## src/rtl/mips_pkg.sv

```systemverilog
// Shared MIPS pipeline constants: load-type codes, writeback entry state
// encoding and the hard-wired zero register index.
package mips_pkg;

    localparam logic [2:0] LT_LW  = 3'b000;
    localparam logic [2:0] LT_LB  = 3'b001;
    localparam logic [2:0] LT_LBU = 3'b010;
    localparam logic [2:0] LT_LH  = 3'b011;
    localparam logic [2:0] LT_LHU = 3'b100;

    localparam logic [1:0] WB_EMPTY   = 2'd0;
    localparam logic [1:0] WB_PENDING = 2'd1;
    localparam logic [1:0] WB_DONE    = 2'd2;

    localparam int REG_ZERO = 0;

endpackage

```

## src/rtl/writeback_stage_if.sv

```systemverilog
// MEM/WB bus: MEM-stage fields and pipeline control in, register-file write
// triple, decode bypass and retirement count out.
interface writeback_stage_if #(
    parameter int DATA_W = 32,
    parameter int REG_AW = 5,
    parameter int CNT_W  = 32
);
    logic              mem_valid;
    logic              mem_reg_write;
    logic              mem_mem_to_reg;
    logic [2:0]        mem_load_type;
    logic [1:0]        mem_byte_off;
    logic [DATA_W-1:0] mem_alu_result;
    logic [DATA_W-1:0] mem_read_data;
    logic [REG_AW-1:0] mem_dest;
    logic              stall;
    logic              flush;
    logic [REG_AW-1:0] read_register1;
    logic [REG_AW-1:0] read_register2;
    logic [REG_AW-1:0] write_register;
    logic [DATA_W-1:0] in_data;
    logic              write_enable;
    logic              bypass_hit1;
    logic              bypass_hit2;
    logic [DATA_W-1:0] bypass_data1;
    logic [DATA_W-1:0] bypass_data2;
    logic [CNT_W-1:0]  retired_count;

    modport master (
        output mem_valid, mem_reg_write, mem_mem_to_reg, mem_load_type,
               mem_byte_off, mem_alu_result, mem_read_data, mem_dest,
               stall, flush, read_register1, read_register2,
        input  write_register, in_data, write_enable,
               bypass_hit1, bypass_hit2, bypass_data1, bypass_data2,
               retired_count
    );

    modport slave (
        input  mem_valid, mem_reg_write, mem_mem_to_reg, mem_load_type,
               mem_byte_off, mem_alu_result, mem_read_data, mem_dest,
               stall, flush, read_register1, read_register2,
        output write_register, in_data, write_enable,
               bypass_hit1, bypass_hit2, bypass_data1, bypass_data2,
               retired_count
    );
endinterface

```

## src/rtl/writeback_stage_load_extend.sv

```systemverilog
// Big-endian load byte/half extraction with sign or zero extension
// (purely combinational, 32-bit words).
module load_extend
    import mips_pkg::*;
(
    input  logic [31:0] read_data,
    input  logic [1:0]  byte_off,
    input  logic [2:0]  load_type,
    output logic [31:0] load_data
);

    logic [7:0]  byte_lane [4];
    logic [7:0]  byte_sel;
    logic [15:0] half_sel;

    // Byte k is the k-th most significant byte of the word.
    generate
        for (genvar gi = 0; gi < 4; gi++) begin : g_lane
            assign byte_lane[gi] = read_data[31-8*gi -: 8];
        end
    endgenerate

    always_comb begin
        byte_sel = byte_lane[byte_off];
        half_sel = byte_off[1] ? read_data[15:0] : read_data[31:16];
        case (load_type)
            LT_LB:   load_data = {{24{byte_sel[7]}}, byte_sel};
            LT_LBU:  load_data = {24'd0, byte_sel};
            LT_LH:   load_data = {{16{half_sel[15]}}, half_sel};
            LT_LHU:  load_data = {16'd0, half_sel};
            default: load_data = read_data;
        endcase
    end

endmodule

```

## src/rtl/writeback_stage.sv

```systemverilog
// MEM/WB pipeline register and register-file write generation.
// Optional decode-stage forwarding of the pending write: define WB_BYPASS_EN.
module writeback_stage
    import mips_pkg::*;
#(
    parameter int DATA_W = 32,
    parameter int REG_AW = 5,
    parameter int CNT_W  = 32
) (
    input logic               clk,
    input logic               rst_n,
    writeback_stage_if.slave  wb
);

    logic [1:0]        state_reg, state_next;
    logic              reg_write_reg;
    logic              mem_to_reg_reg;
    logic [2:0]        load_type_reg;
    logic [1:0]        byte_off_reg;
    logic [DATA_W-1:0] alu_reg;
    logic [DATA_W-1:0] read_data_reg;
    logic [REG_AW-1:0] dest_reg;
    logic [CNT_W-1:0]  retired_reg;
    logic [DATA_W-1:0] load_word;
    logic              write_hit;

    // Flush wins over stall; a stalled entry that has been written parks in DONE.
    always_comb begin
        if (wb.flush)
            state_next = WB_EMPTY;
        else if (wb.stall)
            state_next = (state_reg == WB_EMPTY) ? WB_EMPTY : WB_DONE;
        else
            state_next = wb.mem_valid ? WB_PENDING : WB_EMPTY;
    end

    always_ff @(posedge clk or negedge rst_n) begin
        if (!rst_n) begin
            state_reg      <= WB_EMPTY;
            reg_write_reg  <= 1'b0;
            mem_to_reg_reg <= 1'b0;
            load_type_reg  <= LT_LW;
            byte_off_reg   <= 2'd0;
            alu_reg        <= '0;
            read_data_reg  <= '0;
            dest_reg       <= '0;
            retired_reg    <= '0;
        end else begin
            state_reg <= state_next;
            if (!wb.stall) begin
                reg_write_reg  <= wb.mem_reg_write;
                mem_to_reg_reg <= wb.mem_mem_to_reg;
                load_type_reg  <= wb.mem_load_type;
                byte_off_reg   <= wb.mem_byte_off;
                alu_reg        <= wb.mem_alu_result;
                read_data_reg  <= wb.mem_read_data;
                dest_reg       <= wb.mem_dest;
            end
            // Any edge seen in PENDING is the edge at which that write lands.
            if (state_reg == WB_PENDING)
                retired_reg <= retired_reg + CNT_W'(1);
        end
    end

    generate
        if (DATA_W == 32) begin : g_ext
            load_extend u_load_extend (
                .read_data (read_data_reg),
                .byte_off  (byte_off_reg),
                .load_type (load_type_reg),
                .load_data (load_word)
            );
        end else begin : g_raw
            assign load_word = read_data_reg;
        end
    endgenerate

    assign write_hit = (state_reg == WB_PENDING) && reg_write_reg &&
                       (dest_reg != REG_AW'(REG_ZERO));

    assign wb.write_enable   = write_hit;
    assign wb.write_register = dest_reg;
    assign wb.in_data        = mem_to_reg_reg ? load_word : alu_reg;
    assign wb.retired_count  = retired_reg;

`ifdef WB_BYPASS_EN
    logic [REG_AW-1:0] rd_addr [2];
    logic              hit     [2];

    assign rd_addr[0] = wb.read_register1;
    assign rd_addr[1] = wb.read_register2;

    generate
        for (genvar gi = 0; gi < 2; gi++) begin : g_byp
            assign hit[gi] = write_hit && (dest_reg == rd_addr[gi]);
        end
    endgenerate

    assign wb.bypass_hit1  = hit[0];
    assign wb.bypass_hit2  = hit[1];
    assign wb.bypass_data1 = wb.in_data;
    assign wb.bypass_data2 = wb.in_data;
`else
    logic unused_rd_addr;
    assign unused_rd_addr  = ^{wb.read_register1, wb.read_register2};
    assign wb.bypass_hit1  = 1'b0;
    assign wb.bypass_hit2  = 1'b0;
    assign wb.bypass_data1 = '0;
    assign wb.bypass_data2 = '0;
`endif

endmodule

```

## src/flat_wrapper.sv

```systemverilog
// flat-port wrapper written by rule: the top's interface ports become plain ports
module writeback_stage_flat import mips_pkg::*;
#(
    parameter int DATA_W = 32,
    parameter int REG_AW = 5,
    parameter int CNT_W  = 32
)
  (clk, rst_n, wb_mem_valid, wb_mem_reg_write, wb_mem_mem_to_reg, wb_mem_load_type, wb_mem_byte_off, wb_mem_alu_result, wb_mem_read_data, wb_mem_dest, wb_stall, wb_flush, wb_read_register1, wb_read_register2, wb_write_register, wb_in_data, wb_write_enable, wb_bypass_hit1, wb_bypass_hit2, wb_bypass_data1, wb_bypass_data2, wb_retired_count);
  writeback_stage_if #(.DATA_W(DATA_W), .REG_AW(REG_AW), .CNT_W(CNT_W)) wb_i ();
  input logic clk;
  input logic rst_n;
  input wire logic [$bits(wb_i.mem_valid)-1:0] wb_mem_valid;
  input wire logic [$bits(wb_i.mem_reg_write)-1:0] wb_mem_reg_write;
  input wire logic [$bits(wb_i.mem_mem_to_reg)-1:0] wb_mem_mem_to_reg;
  input wire logic [$bits(wb_i.mem_load_type)-1:0] wb_mem_load_type;
  input wire logic [$bits(wb_i.mem_byte_off)-1:0] wb_mem_byte_off;
  input wire logic [$bits(wb_i.mem_alu_result)-1:0] wb_mem_alu_result;
  input wire logic [$bits(wb_i.mem_read_data)-1:0] wb_mem_read_data;
  input wire logic [$bits(wb_i.mem_dest)-1:0] wb_mem_dest;
  input wire logic [$bits(wb_i.stall)-1:0] wb_stall;
  input wire logic [$bits(wb_i.flush)-1:0] wb_flush;
  input wire logic [$bits(wb_i.read_register1)-1:0] wb_read_register1;
  input wire logic [$bits(wb_i.read_register2)-1:0] wb_read_register2;
  output wire logic [$bits(wb_i.write_register)-1:0] wb_write_register;
  output wire logic [$bits(wb_i.in_data)-1:0] wb_in_data;
  output wire logic [$bits(wb_i.write_enable)-1:0] wb_write_enable;
  output wire logic [$bits(wb_i.bypass_hit1)-1:0] wb_bypass_hit1;
  output wire logic [$bits(wb_i.bypass_hit2)-1:0] wb_bypass_hit2;
  output wire logic [$bits(wb_i.bypass_data1)-1:0] wb_bypass_data1;
  output wire logic [$bits(wb_i.bypass_data2)-1:0] wb_bypass_data2;
  output wire logic [$bits(wb_i.retired_count)-1:0] wb_retired_count;
  assign wb_i.mem_valid = wb_mem_valid;
  assign wb_i.mem_reg_write = wb_mem_reg_write;
  assign wb_i.mem_mem_to_reg = wb_mem_mem_to_reg;
  assign wb_i.mem_load_type = wb_mem_load_type;
  assign wb_i.mem_byte_off = wb_mem_byte_off;
  assign wb_i.mem_alu_result = wb_mem_alu_result;
  assign wb_i.mem_read_data = wb_mem_read_data;
  assign wb_i.mem_dest = wb_mem_dest;
  assign wb_i.stall = wb_stall;
  assign wb_i.flush = wb_flush;
  assign wb_i.read_register1 = wb_read_register1;
  assign wb_i.read_register2 = wb_read_register2;
  assign wb_write_register = wb_i.write_register;
  assign wb_in_data = wb_i.in_data;
  assign wb_write_enable = wb_i.write_enable;
  assign wb_bypass_hit1 = wb_i.bypass_hit1;
  assign wb_bypass_hit2 = wb_i.bypass_hit2;
  assign wb_bypass_data1 = wb_i.bypass_data1;
  assign wb_bypass_data2 = wb_i.bypass_data2;
  assign wb_retired_count = wb_i.retired_count;
  writeback_stage #(.DATA_W(DATA_W), .REG_AW(REG_AW), .CNT_W(CNT_W)) u_core (.clk(clk), .rst_n(rst_n), .wb(wb_i));
endmodule
```

## config.mk

```make
export PLATFORM = asap7
export DESIGN_NAME = writeback_stage_flat
export DESIGN_NICKNAME = d
export VERILOG_FILES = /design/src/rtl/mips_pkg.sv /design/src/rtl/writeback_stage_if.sv /design/src/rtl/writeback_stage_load_extend.sv /design/src/rtl/writeback_stage.sv /design/src/flat_wrapper.sv
export SDC_FILE = /design/constraint.sdc
export NUM_CORES = 1
export LEC_CHECK = 0
export CAP_MARGIN = 30
export CORE_ASPECT_RATIO = 0.8
export CORE_MARGIN = 0.75
export CORE_UTILIZATION = 60
export CORNER = TC
export CTS_CLUSTER_DIAMETER = 50
export CTS_CLUSTER_SIZE = 24
export DETAILED_ROUTE_END_ITERATION = 7
export DONT_BUFFER_PORTS = 1
export PLACE_DENSITY = 0.78
export SYNTH_ARGS = -nofsm -noshare
export SYNTH_HDL_FRONTEND = slang
export SYNTH_SLANG_ARGS = --single-unit
```

## constraint.sdc

```tcl
# times in ps, capacitances in fF
create_clock -name clk -period 398 [get_ports clk]
set_input_delay 39.8 -clock clk [delete_from_list [all_inputs] [get_ports clk]]
set_output_delay 39.8 -clock clk [all_outputs]
set_load 1 [all_outputs]
```

* Yosys cells after proc, flatten, opt, wreduce, memory -nomap -nowiden
Index checks and enable logic that the tools add are counted.
** Operators by class
- Equality and inequality tests :: 5
- $add $sub $neg :: 1
- Reductions and logical operators :: 4
- $lt $le $gt $ge :: 1
- Bitwise gates (word level) :: 1
- Mux-type cells :: 10
** Operators with widths (number)
- 32-bit case mux with 4 select lines :: 1
- 32-bit by 1-bit adder with 32-bit output, second input constant :: 1
- 32-bit 2-to-1 mux :: 1
- 8-bit binary-select mux with 2-bit select :: 1
- 16-bit 2-to-1 mux :: 1
- 8-bit 2-to-1 mux :: 2
- 3-bit by 2-bit == test with 1-bit output, second input constant :: 2
- 2-bit 2-to-1 mux :: 3
- 5-bit nonzero test :: 1
- 3-bit by 1-bit == test with 1-bit output, second input constant :: 1
- 3-bit == test, second input constant :: 1
- 3-bit >= comparator, second input constant :: 1
- 2-bit NOT with 3-bit output :: 1
- 2-bit by 1-bit == test with 1-bit output, second input constant :: 1
- 1-bit logical AND :: 2
- 2-bit zero test :: 1
- 1-bit 2-to-1 mux :: 1
** Word-level totals
- Logic and storage cells :: 31
- Flip-flop bits (word level) :: 110
- Output and inout bits :: 136
- Input bits :: 91

* Logic depth before layout (Yosys ltp)
Gate-level depths: netlist of run 1.
- Depth in word-level cells :: 6
- Gate-level depth with buffers :: 7
- Depth with buffers taken out :: 5

* Hierarchy
From an unflattened synthesis of run 1, not the netlist that was laid out.
** Second synthesis, totals
- Cells, all modules :: 723
- Area, all modules :: 95.237 um2
** Modules (own cells, without submodules)
- writeback_stage :: times used 1, seq. area each 41.699 um2, area each 82.508 um2, cells an instance 615
- load_extend :: times used 1, seq. area each 0.000 um2, area each 12.728 um2, cells an instance 108

* Worst setup path after synthesis of run 1
Ideal clock, no wire load.
- Kind :: register to register
- Start point :: reg u_core.retired_reg[4], in the netlist u_core.wb.retired_count[4]
- End point :: reg u_core.retired_reg[31], in the netlist u_core.wb.retired_count[31]
- Clock period less this slack :: 315.6 ps
- Data arrival time :: 291.0 ps
- Buffers on the path :: 0
- Library setup time :: 24.6 ps
- Stages on the path, launching flop included :: 6
- Slack :: 82.4 ps
- Required time :: 373.4 ps
- Path through :: DFFASRHQNx1 > OR4x1 > OR4x2 > OR5x1 > OR4x1 > XNOR2x1
** Between the ends
- Word-level cells in the longest chain between the ends :: 1
** RTL lines
- from (decl) :: line writeback_stage.sv:23 : logic [CNT_W-1:0] retired_reg;
- from (signal assigned) :: line writeback_stage.sv:61 : retired_reg <= retired_reg + CNT_W'(1);
- 32-bit by 1-bit adder with 32-bit output :: line writeback_stage.sv:61
No other way between the ends.
A chain may end at the register's enable or synchronous reset.

* Final worst setup path of run 1
- Start point :: reg u_core.load_type_reg[1]
- End point :: out wb_in_data[24]
** Between the ends
- Word-level cells in the longest chain between the ends :: 3
- Elaborated cells on any way between the ends :: 6
- Those cells by class :: eq/ne: 4; mux: 2
** RTL lines
- from (decl) :: line writeback_stage.sv:18 : logic [2:0] load_type_reg;
- from (signal assigned) :: line writeback_stage.sv:53 : load_type_reg <= wb.mem_load_type;
- 3-bit == test (tied with other cells) :: line writeback_stage_load_extend.sv:26 : case (load_type)
- 32-bit case mux with 4 select lines (*) :: line writeback_stage_load_extend.sv:26
- 32-bit 2-to-1 mux (*) :: line writeback_stage.sv:83 : assign wb.in_data = mem_to_reg_reg ? load_word : alu_reg;
- to (decl) :: line flat_wrapper.sv:25 : output wire logic [$bits(wb_i.in_data)-1:0] wb_in_data;
Mark *: on every way between the ends. The rest lies on a longest branch, timed or not.

==> metrics, run 1 <==
commonest non-fill, non-tap cell in the layout=BUFx2; status=completed; Inserted Diodes=0; worst path bufs/invs=1; gr usage total=0.127; row cnt=40; total grt overflow=0; first-pass GRT wire length=3080 um; critical path capture point type=output port; Detailed Route WL=2100 um; required time of the critical path=358 ps; Worst EP arrival=347 ps; via count=a little over 7000; crit path from=u_core.load_type_reg[1]$_DFFE_PN0N_; Reg2Reg Setup Slack=roughly 58 ps; CTS H-tree depth=3; Ys Warns=1; worst-margin pin slew=242 ps; cells after synthesis=around 650; M3 WL post-DR=around 1000 um; initial DRC count=150; hold path endpoint=u_core.read_data_reg[10]$_DFFE_PN0N_; worst reg-to-reg path cell count=5; final hold vios=0; CTS sink count=110; dpl ws=62.0 ps; library cells used by synthesis=31; crit-path max FO=21; Num CTS Buffers=9; mean number of vias per cell=roughly 6.6; RSZ-0062 raised after global routing=no; share of post-route cells with drive strength above 1=0.375; vias in the first global route=between 6000 and 7000; remaining antenna violation count=0; fillers=just under 700; core area=149 um^2; CP Class=reg -> out; largest net degree at the start of global routing=roughly 110; Post-Route Skew=around 5.2 ps; crit path max-delay cell type=DFFASRHQNx1; Final Util=0.768; clock root cell=BUFx4; Yosys reg bits=between 100 and 150; drt pass-1 iters=4; die area=approximately 190 um^2; final hold slack=between 3 and 4 ps; # setup viols final=0; Syn-to-layout area delta=25.4%; syn avg cell area=0.139 um^2; clock network latency to the later pin of the worst-skew pair=~68 ps; Crit path max-delay family=flip-flops; count of input and output buffers=0; Mapped Area=91.1 um^2; CP startpoint kind=flop; CP Cell Sequence=NAND2x1 -> XNOR2x2 -> BUFx3 -> NAND2x1 -> AOI22x1; total leakage power=about 75 nW; slowest cell delay on critical path=82 ps; Crit path top cell by count=NAND2x1; HP Start=wb_mem_read_data[10]; FMAX=~2.6 GHz; Placer Congestion=about 0.60; Die W=between 15 and 20 um; pwr/cell area=about 6100 nW/um^2; hold depth=3; most frequent cells in the layout=228 x BUFx2, 110 x DFFASRHQNx1, 110 x TIEHIx1; worst hold path class=in -> reg; clk buf depth=2; TritonCTS clock tree=built; worst reg2reg path startpoint=u_core.wb.retired_count[10]$_DFFE_PN0P_; clk slew on worst S/H paths=33 ps; # IOs=around 230; Die Span Y=12.5 um; Worst R2R End=u_core.wb.retired_count[24]$_DFFE_PN0P_; WL M2=between 600 and 700 um; Seq/Total Area, Yosys=0.458; setup TNS=0 ps; Maximum Capacitance Violations=0; M4 routed wirelength=around 290 um; Nets=about 1100; Final Critical Period=a little under 400 ps; number of remaining DRC errors=0; Worst slew margin=0.244; period utilization=0.972; PnR worst setup slack=11.1 ps; Initial Util=0.613; DR WL/cell=1.96 um; max-slew violations=0; Peak VDD IR=3470 uV; post-DP HPWL=1390 um
==> cell type report <==
class / instances / area (um^2) / share of cell area
flip-flops and latches: 110 / 41.7 / 0.365
clock buffers: 11 / 1.20 / 0.0105
repair buffers: 243 / 18.4 / 0.161
clock inverters: 5 / 0.700 / 0.00613
inverters: 77 / 3.40 / 0.0297
well taps: 80 / 2.33 / 0.0204
multi-input cells: 368 / 38.9 / 0.340
tie cells: 176 / 7.70 / 0.0674
==> routing by layer <==
| layer | share of wire | vias to the layer above | track usage |
|---|---|---|---|
| M1 | - | 2553 | - |
| M2 | 0.33 | 3846 | 0.292 |
| M3 | 0.48 | 593 | 0.253 |
| M4 | 0.14 | 119 | 0.0488 |
| M5 | 0.047 | 0 | 0.0368 |
| M6 | 0 | 0 | 0 |
| M7 | 0 | - | 0 |
==> synthesized netlist by cell type <==
library cell  count  area share
AO222x2           7       0.013
AOI22x1          16       0.026
OR4x1            17       0.019
AND4x1            1      0.0011
OAI21x1          40       0.051
AO32x1            1      0.0013
AOI211x1          2      0.0038
AO221x1           1      0.0016
OA211x2           3      0.0038
OR3x1            10      0.0096
TIELOx1           1     0.00048
DFFASRHQNx1     110        0.46
AND3x1            3      0.0029
XNOR2x1           1      0.0019
INVx1            77       0.037
TIEHIx1           1     0.00048
OR2x2             6      0.0058
XNOR2x2          30       0.053
NOR2x1           19       0.018
NAND2x1          74       0.071
MAJx2             1      0.0014
AOI21x1           1      0.0013
AND2x2           44       0.042
OR5x1             7      0.0090
AO21x1           57       0.055
OA21x2           17       0.019
AO22x1            7       0.010
OR4x2             1      0.0013
BUFx2            97       0.078
AO211x2           1      0.0026
XOR2x2            1      0.0018
==> worst max path at each step <==
stage                                                    endpoint  slack (ps)  depth (start not counted)
final                                              wb_in_data[24]          11                          5
after global routing                               wb_in_data[24]           2                          5
after CTS                                          wb_in_data[20]           4                          5
after detailed placement  u_core.wb.retired_count[31]$_DFFE_PN0P_          62                          5
after global placement    u_core.wb.retired_count[31]$_DFFE_PN0P_          68                          5
after floorplan           u_core.wb.retired_count[31]$_DFFE_PN0P_          82                          5
==> worst min-delay path, cell delays in order <==
cell and delay [ps]:
BUFx2 15, AO21x1 18, BUFx2 18
==> through the flow <==
stage / std cells / instance area, um^2 / power [mW]
4_1_cts: 1004 / 109 / 0.675
3_3_place_gp: 818 / 94.7 / 0.459
2_1_floorplan: 828 / 98.7 / 0.456
5_1_grt: 1070 / 114 / 0.716
6_report: 1070 / 114 / 0.693
3_5_place_dp: 819 / 94.9 / 0.463
==> report_power, final <==
group	internal [mW]	leakage (nW)	total, mW	switching [mW]
logic	0.109	54.6	0.228	0.120
clock network	0.0617	2.05	0.175	0.113
registers	0.267	18.1	0.290	0.0226
==> timing repair <==
action	CTS	global route
setup buffers	0	7
hold endpoints to repair	188	44
hold buffers	169	59
endpoints found under the setup margin	0	13
==> cells by family (layout without fill, tap and decap cells) <==
family                   Yosys count  count (layout)  share of synthesized area
AO/OA/AOI/OAI                    153             153                      0.189
XOR/XNOR                          32              32                     0.0565
adder cells (fa/ha/maj)            1               1                    0.00144
buffers and inverters            174             336                      0.115
flip-flops                       110             110                      0.458
other                              2             176                   0.000960
AND/OR/NAND/NOR                  182             182                      0.180
Power figures use the tool's default switching activity.
==> run 2, diff against run 1 <==
--- a/config.mk
+++ b/config.mk
@@ -5,6 +5,7 @@
 export SDC_FILE = /design/constraint.sdc
 export NUM_CORES = 1
 export LEC_CHECK = 0
+export ABC_AREA = 1
 export CAP_MARGIN = 30
 export CORE_ASPECT_RATIO = 0.8
 export CORE_MARGIN = 0.75
==> metrics, run 2 <==
worst reg2reg path startpoint=u_core.wb.retired_count[3]$_DFFE_PN0P_; first-pass GRT wire length=3320 um (+7.8%); Maximum Capacitance Violations=0 (unchanged); Ys Warns=1 (unchanged); slowest cell delay on critical path=79 ps (-3 ps); fin cells=1108 (+3.6%); syn avg cell area=0.132 um^2 (-5.5%); library cells used by synthesis=29 (-6.5%); required time of the critical path=358 ps (about the same); row cnt=42 (+5.0%); ranking of synthesized cells by area=DFFASRHQNx1 42%, NOR2x1 13%, AO21x1 8.2%; Placer Congestion=0.589 (-2.0%); final hold vios=0 (unchanged); pwr/cell area=5890 nW/um^2 (-2.9%); Seq/Total Area, Yosys=0.425 (-0.0332); Reg2Reg Setup Slack=116 ps (+58 ps); Worst slew margin=0.136 (-0.107); crit path max-delay cell type=DFFASRHQNx1; TritonCTS clock tree=built; Mapped Area=98.2 um^2 (+7.8%); setup TNS=0 ps (unchanged); Detailed Route WL=2150 um (+2.5%); period utilization=0.959 (-0.0126); status=completed; via count=7233 (+1.7%); Syn-to-layout area delta=18.9%; CP Cell Sequence=INVx1 -> AND3x1 -> NOR2x1 -> NAND2x2 -> OA21x2 -> AOI21x1; Nets=1111 (+3.3%); remaining antenna violation count=0 (unchanged); most common cell in the netlist=NOR2x1; mean number of vias per cell=6.53 (-1.8%); Crit path max-delay family=simple AND/OR/NAND/NOR gates; most frequent cells after synthesis=143 x NOR2x1, 110 x DFFASRHQNx1, 95 x BUFx2, 92 x AO21x1, 69 x INVx1; cells after synthesis=746 (+14%); dpl ws=70.7 ps (+8.72 ps); share of post-route cells with drive strength above 1=0.305 (-0.0701); hold path endpoint=u_core.read_data_reg[12]$_DFFE_PN0N_; Placed Area=102 um^2 (+7.3%); largest area contributor in the netlist=DFFASRHQNx1; gr usage total=0.128 (+0.000155); clk buf depth=2 (unchanged); HP Start=wb_mem_read_data[12]; most frequent cells in the layout=177 x BUFx2, 143 x NOR2x1, 110 x DFFASRHQNx1, 110 x TIEHIx1, 91 x AO21x1; Post-Route Skew=4.91 ps (-0.279 ps); CTS H-tree depth=3 (unchanged); max-slew violations=0 (unchanged); # setup viols final=0 (unchanged); clock root cell=BUFx4; drt pass-1 iters=3 (-1); Die Span Y=12.9 um (+3.4%); Worst R2R End=u_core.wb.retired_count[29]$_DFFE_PN0P_; FMAX=2.62 GHz (+1.3%); Final Critical Period=382 ps (-5.01 ps); post-DP HPWL=1480 um (+6.8%); worst hold path class=in -> reg; Initial Util=0.608 (-0.00496); DR WL/cell=1.94 um (-0.99%); worst path bufs/invs=1 (unchanged); initial DRC count=170 (+13%); die area=205 um^2 (+7.0%); critical path capture point type=output port; PnR worst setup slack=16.1 ps (+5.01 ps); count of input and output buffers=0 (unchanged); # IOs=227 (unchanged); hold depth=3 (unchanged); final hold slack=2.75 ps (-0.426 ps); Yosys reg bits=110 (unchanged); Peak VDD IR=2970 uV (-15%); Worst EP arrival=342 ps (-5 ps); RSZ-0062 raised after global routing=no; core area=162 um^2 (+8.7%); total grt overflow=0 (unchanged); ys flop type=DFFASRHQNx1; vias in the first global route=6635 (+6.5%); fin area=117 um^2 (+2.2%); placed cells=913 (+11%); total leakage power=72.5 nW (-2.9%); largest net degree at the start of global routing=111 (unchanged); worst reg-to-reg path cell count=6 (+1); Synth top area share=0.425 (-0.0332); Num CTS Buffers=9 (unchanged); number of remaining DRC errors=0 (unchanged); commonest non-fill, non-tap cell in the layout=BUFx2; crit-path max FO=16 (-24%); Die W=15.8 um (+3.5%); CTS sink count=110 (unchanged); clock network latency to the later pin of the worst-skew pair=68 ps (about the same); worst-margin pin slew=276 ps (+34.3 ps); CP startpoint kind=flop; Async SR Flop Fraction=1.00 (unchanged); clk slew on worst S/H paths=31 ps (about the same); CP Class=reg -> out; Inserted Diodes=0 (unchanged)
## run 2: logic make-up (layout without fill, tap and decap cells)
logic type      after synthesis  count (layout)  synth area share
xor+xnor                     29              29            0.0474
buf+inv                     171             274             0.108
compound gates              165             165             0.165
simple gates                269             270             0.254
flops                       110             110             0.425
other cells                   2             176          0.000891
## run 2: layout make-up
| type | instances | area [um^2] |
|---|---|---|
| clock inverters | 3 | 0.262 |
| tie cells | 176 | 7.70 |
| clock buffers | 12 | 1.14 |
| inverters | 71 | 3.19 |
| multi-input cells | 464 | 46.0 |
| fillers | 780 | 44.9 |
| repair buffers | 188 | 14.3 |
| well taps | 84 | 2.45 |
| flip-flops and latches | 110 | 41.7 |
## run 2: repair_timing
action                                  CTS  global route
endpoints found under the hold margin   188            27
endpoints found under the setup margin   26            10
gates cloned                              1             0
setup buffers                             2             2
pin swaps                                 1             1
hold buffers                            160            15
## run 2: worst max path at each step
stage                                              startpoint              to  slack, ps  depth (start not counted)
after floorplan           u_core.load_type_reg[1]$_DFFE_PN0N_   wb_in_data[0]        122                          8
after global placement     u_core.byte_off_reg[1]$_DFFE_PN0N_  wb_in_data[26]         52                          5
after detailed placement   u_core.byte_off_reg[1]$_DFFE_PN0N_  wb_in_data[23]         71                          6
after CTS                 u_core.load_type_reg[1]$_DFFE_PN0N_   wb_in_data[0]        0.4                          7
after global routing      u_core.load_type_reg[0]$_DFFE_PN0N_  wb_in_data[23]          3                          6
final                     u_core.load_type_reg[0]$_DFFE_PN0N_  wb_in_data[23]         16                          6
## run 2: through the flow
step,utilization,power (mW)
finish,0.722,0.688
global route,0.722,0.710
CTS,0.714,0.680
detailed placement,0.630,0.485
global placement,0.629,0.481
floorplan,-,0.479
## run 2: worst register-to-register path: stages (launching register included)
cell	delay, ps
DFFASRHQNx1	77
NOR2x1	29
NAND2x2	30
NOR2x1	33
NAND3x1	41
NOR2x1	22
XOR2x2	35
## run 2: power by group
group          switching, mW  leakage [nW]  internal, mW
sequential            0.0280          18.1         0.269
clock                  0.104          1.59        0.0523
combinational          0.128          52.8         0.106
total                  0.260          72.5         0.428
## run 2: routing by layer
layer / routed length [um] / track usage / vias up
M6: 0 / 0 / 0
M7: 0 / 0 / -
M1: - / - / 2653
M5: 88 / 0.0302 / 2
M4: 327 / 0.0463 / 118
M3: 1000 / 0.249 / 632
M2: 734 / 0.303 / 3828
==> run 3, diff against run 2 <==
--- a/config.mk
+++ b/config.mk
@@ -5,17 +5,16 @@
 export SDC_FILE = /design/constraint.sdc
 export NUM_CORES = 1
 export LEC_CHECK = 0
-export ABC_AREA = 1
+export ABC_CLOCK_PERIOD_IN_PS = 398
 export CAP_MARGIN = 30
 export CORE_ASPECT_RATIO = 0.8
 export CORE_MARGIN = 0.75
-export CORE_UTILIZATION = 60
+export CORE_UTILIZATION = 30
 export CORNER = TC
 export CTS_CLUSTER_DIAMETER = 50
 export CTS_CLUSTER_SIZE = 24
 export DETAILED_ROUTE_END_ITERATION = 7
 export DONT_BUFFER_PORTS = 1
-export PLACE_DENSITY = 0.78
 export SYNTH_ARGS = -nofsm -noshare
 export SYNTH_HDL_FRONTEND = slang
 export SYNTH_SLANG_ARGS = --single-unit
==> metrics, run 3 (synthesized netlist as in run 1, its figures left out) <==
status=completed; via count=6947 (-4.0%); # IOs=227 (unchanged); Die Span Y=17.1 um (+32%); most frequent cells in the layout=240 x BUFx2, 110 x DFFASRHQNx1, 110 x TIEHIx1; Maximum Capacitance Violations=0 (unchanged); Pwr Total=0.681 mW (-0.99%); core area=299 um^2 (+85%); Final Critical Period=376 ps (-6.21 ps); worst hold path class=in -> reg; crit path max-delay cell type=DFFASRHQNx1; Initial Util=0.304 (-0.303); Num CTS Buffers=9 (unchanged); Die W=21.0 um (+33%); Nets=1082 (-2.6%); # setup viols final=0 (unchanged); initial DRC count=160 (-5.9%); final hold vios=0 (unchanged); Comb pwr share=0.332 (-0.009); CP Cell Sequence=NAND2x1 -> OA211x2 -> AO211x2 -> AOI21x1 -> BUFx4f -> AOI22x1; Clock power frac=0.242 (+0.015); critical path capture point type=output port; Post-Route Skew=5.77 ps (+0.857 ps); CP startpoint kind=flop; Worst slew margin=0.307 (+0.171); Syn-to-layout area delta=26.3%; placed cells=852 (-6.7%); slowest cell delay on critical path=95 ps (+15 ps); FMAX=2.66 GHz (+1.7%); clk slew on worst S/H paths=32 ps (about the same); TritonCTS clock tree=built; vias in the first global route=6169 (-7.0%); drt pass-1 iters=3 (unchanged); crit-path max FO=16 (unchanged); max-slew violations=0 (unchanged); mean number of vias per cell=6.26 (-4.1%); clock root cell=BUFx4; gr usage total=0.0752 (-0.0524); Peak VDD IR=2270 uV (-23%); clock network latency to the later pin of the worst-skew pair=69 ps (about the same); sequential share of power=0.426 (-0.006); largest net degree at the start of global routing=111 (unchanged); Detailed Route WL=2310 um (+7.5%); Placer Congestion=0.542 (-8.1%); number of remaining DRC errors=0 (unchanged); clk buf depth=2 (unchanged); switch share=0.368 (-0.00951); post-DP HPWL=1560 um (+5.6%); fillers=1491 (+91%); pwr/cell area=5920 nW/um^2 (+0.44%); Inserted Diodes=0 (unchanged); switching pwr=0.251 mW (-3.5%); Int Pwr=0.430 mW (+0.52%); setup TNS=0 ps (unchanged); period utilization=0.944 (-0.0156); CTS sink count=110 (unchanged); row cnt=57 (+36%); commonest non-fill, non-tap cell in the layout=BUFx2; CTS H-tree depth=3 (unchanged); DR WL/cell=2.08 um (+7.3%); CP Class=reg -> out; die area=358 um^2 (+75%); Final Util=0.385 (-0.338); multi-input combinational cell area=38.9 um^2 (-15%); fin cells=1110 (+0.18%); count of input and output buffers=0 (unchanged); share of post-route cells with drive strength above 1=0.379 (+0.0738); remaining antenna violation count=0 (unchanged); final hold slack=9.73 ps (+6.98 ps); Sequential Area=41.7 um^2 (unchanged); first-pass GRT wire length=3290 um (-0.66%); total grt overflow=0 (unchanged); required time of the critical path=358 ps (about the same); Worst EP arrival=336 ps (-6 ps); RSZ-0062 raised after global routing=no; total leakage power=74.5 nW (+2.7%); worst-margin pin slew=222 ps (-54.6 ps)
[run 3: power by group through the flow]
stage | Combinational (mW) | Sequential, mW | Clock (mW)
after floorplan | 0.162 | 0.294 | 0
after global placement | 0.166 | 0.299 | 0
after detailed placement | 0.166 | 0.299 | 0
after CTS | 0.214 | 0.291 | 0.171
after global routing | 0.240 | 0.292 | 0.180
final | 0.226 | 0.290 | 0.165
[run 3: layout make-up]
type                       count  share of cell area
clock buffer                  13              0.0105
clock inverter                 3             0.00215
inverter                      77              0.0296
multi-input combinational    368               0.338
sequential                   110               0.362
tap                          114              0.0289
tie                          176              0.0669
timing repair buffer         249               0.162
[run 3: through the flow]
stage | setup slack (ps) | cell area [um^2]
2_1_floorplan | 82.4 | 98.7
3_3_place_gp | 64.7 | 95.8
3_5_place_dp | 61.5 | 95.8
4_1_cts | 10.7 | 110
5_1_grt | 4.53 | 115
6_report | 22.4 | 115
[run 3: worst max-delay path: cells and delay by family (launching register included)]
kind | cells | cell delay (ps)
compound gates | 4 | 96
flops | 1 | 95
buf+inv | 1 | 39
simple gates | 1 | 26
[run 3: path summary, 6_finish.rpt]
kind | from | endpoint | slack (ps) | cells past startpoint
min | wb_stall | u_core.read_data_reg[1]$_DFFE_PN0N_ | 10 | 3
min reg2reg | u_core.wb.retired_count[31]$_DFFE_PN0P_ | u_core.wb.retired_count[31]$_DFFE_PN0P_ | 71 | 2
max reg2reg | u_core.wb.retired_count[10]$_DFFE_PN0P_ | u_core.wb.retired_count[24]$_DFFE_PN0P_ | 58 | 5
max in group asynchronous | rst_n | u_core.read_data_reg[0]$_DFFE_PN0N_ | 325 | 3
max | u_core.byte_off_reg[0]$_DFFE_PN0N_ | wb_in_data[28] | 22 | 6
min in group asynchronous | rst_n | u_core.wb.retired_count[23]$_DFFE_PN0P_ | 20 | 3
[run 3: repair_timing]
action / CTS / global route
setup endpoints to repair: 4 / 11
setup buffers: 2 / 3
endpoints found under the hold margin: 188 / 50
hold buffers: 176 / 61
[run 3: metal layers]
layer  global-route usage  vias up  routed length [um]
M7                      0        -                   0
M6                      0        0                   0
M5                 0.0258        0                 119
M4                 0.0288      153                 197
M3                  0.142      423                1100
M2                  0.174     3806                 895
M1                      -     2565                   -
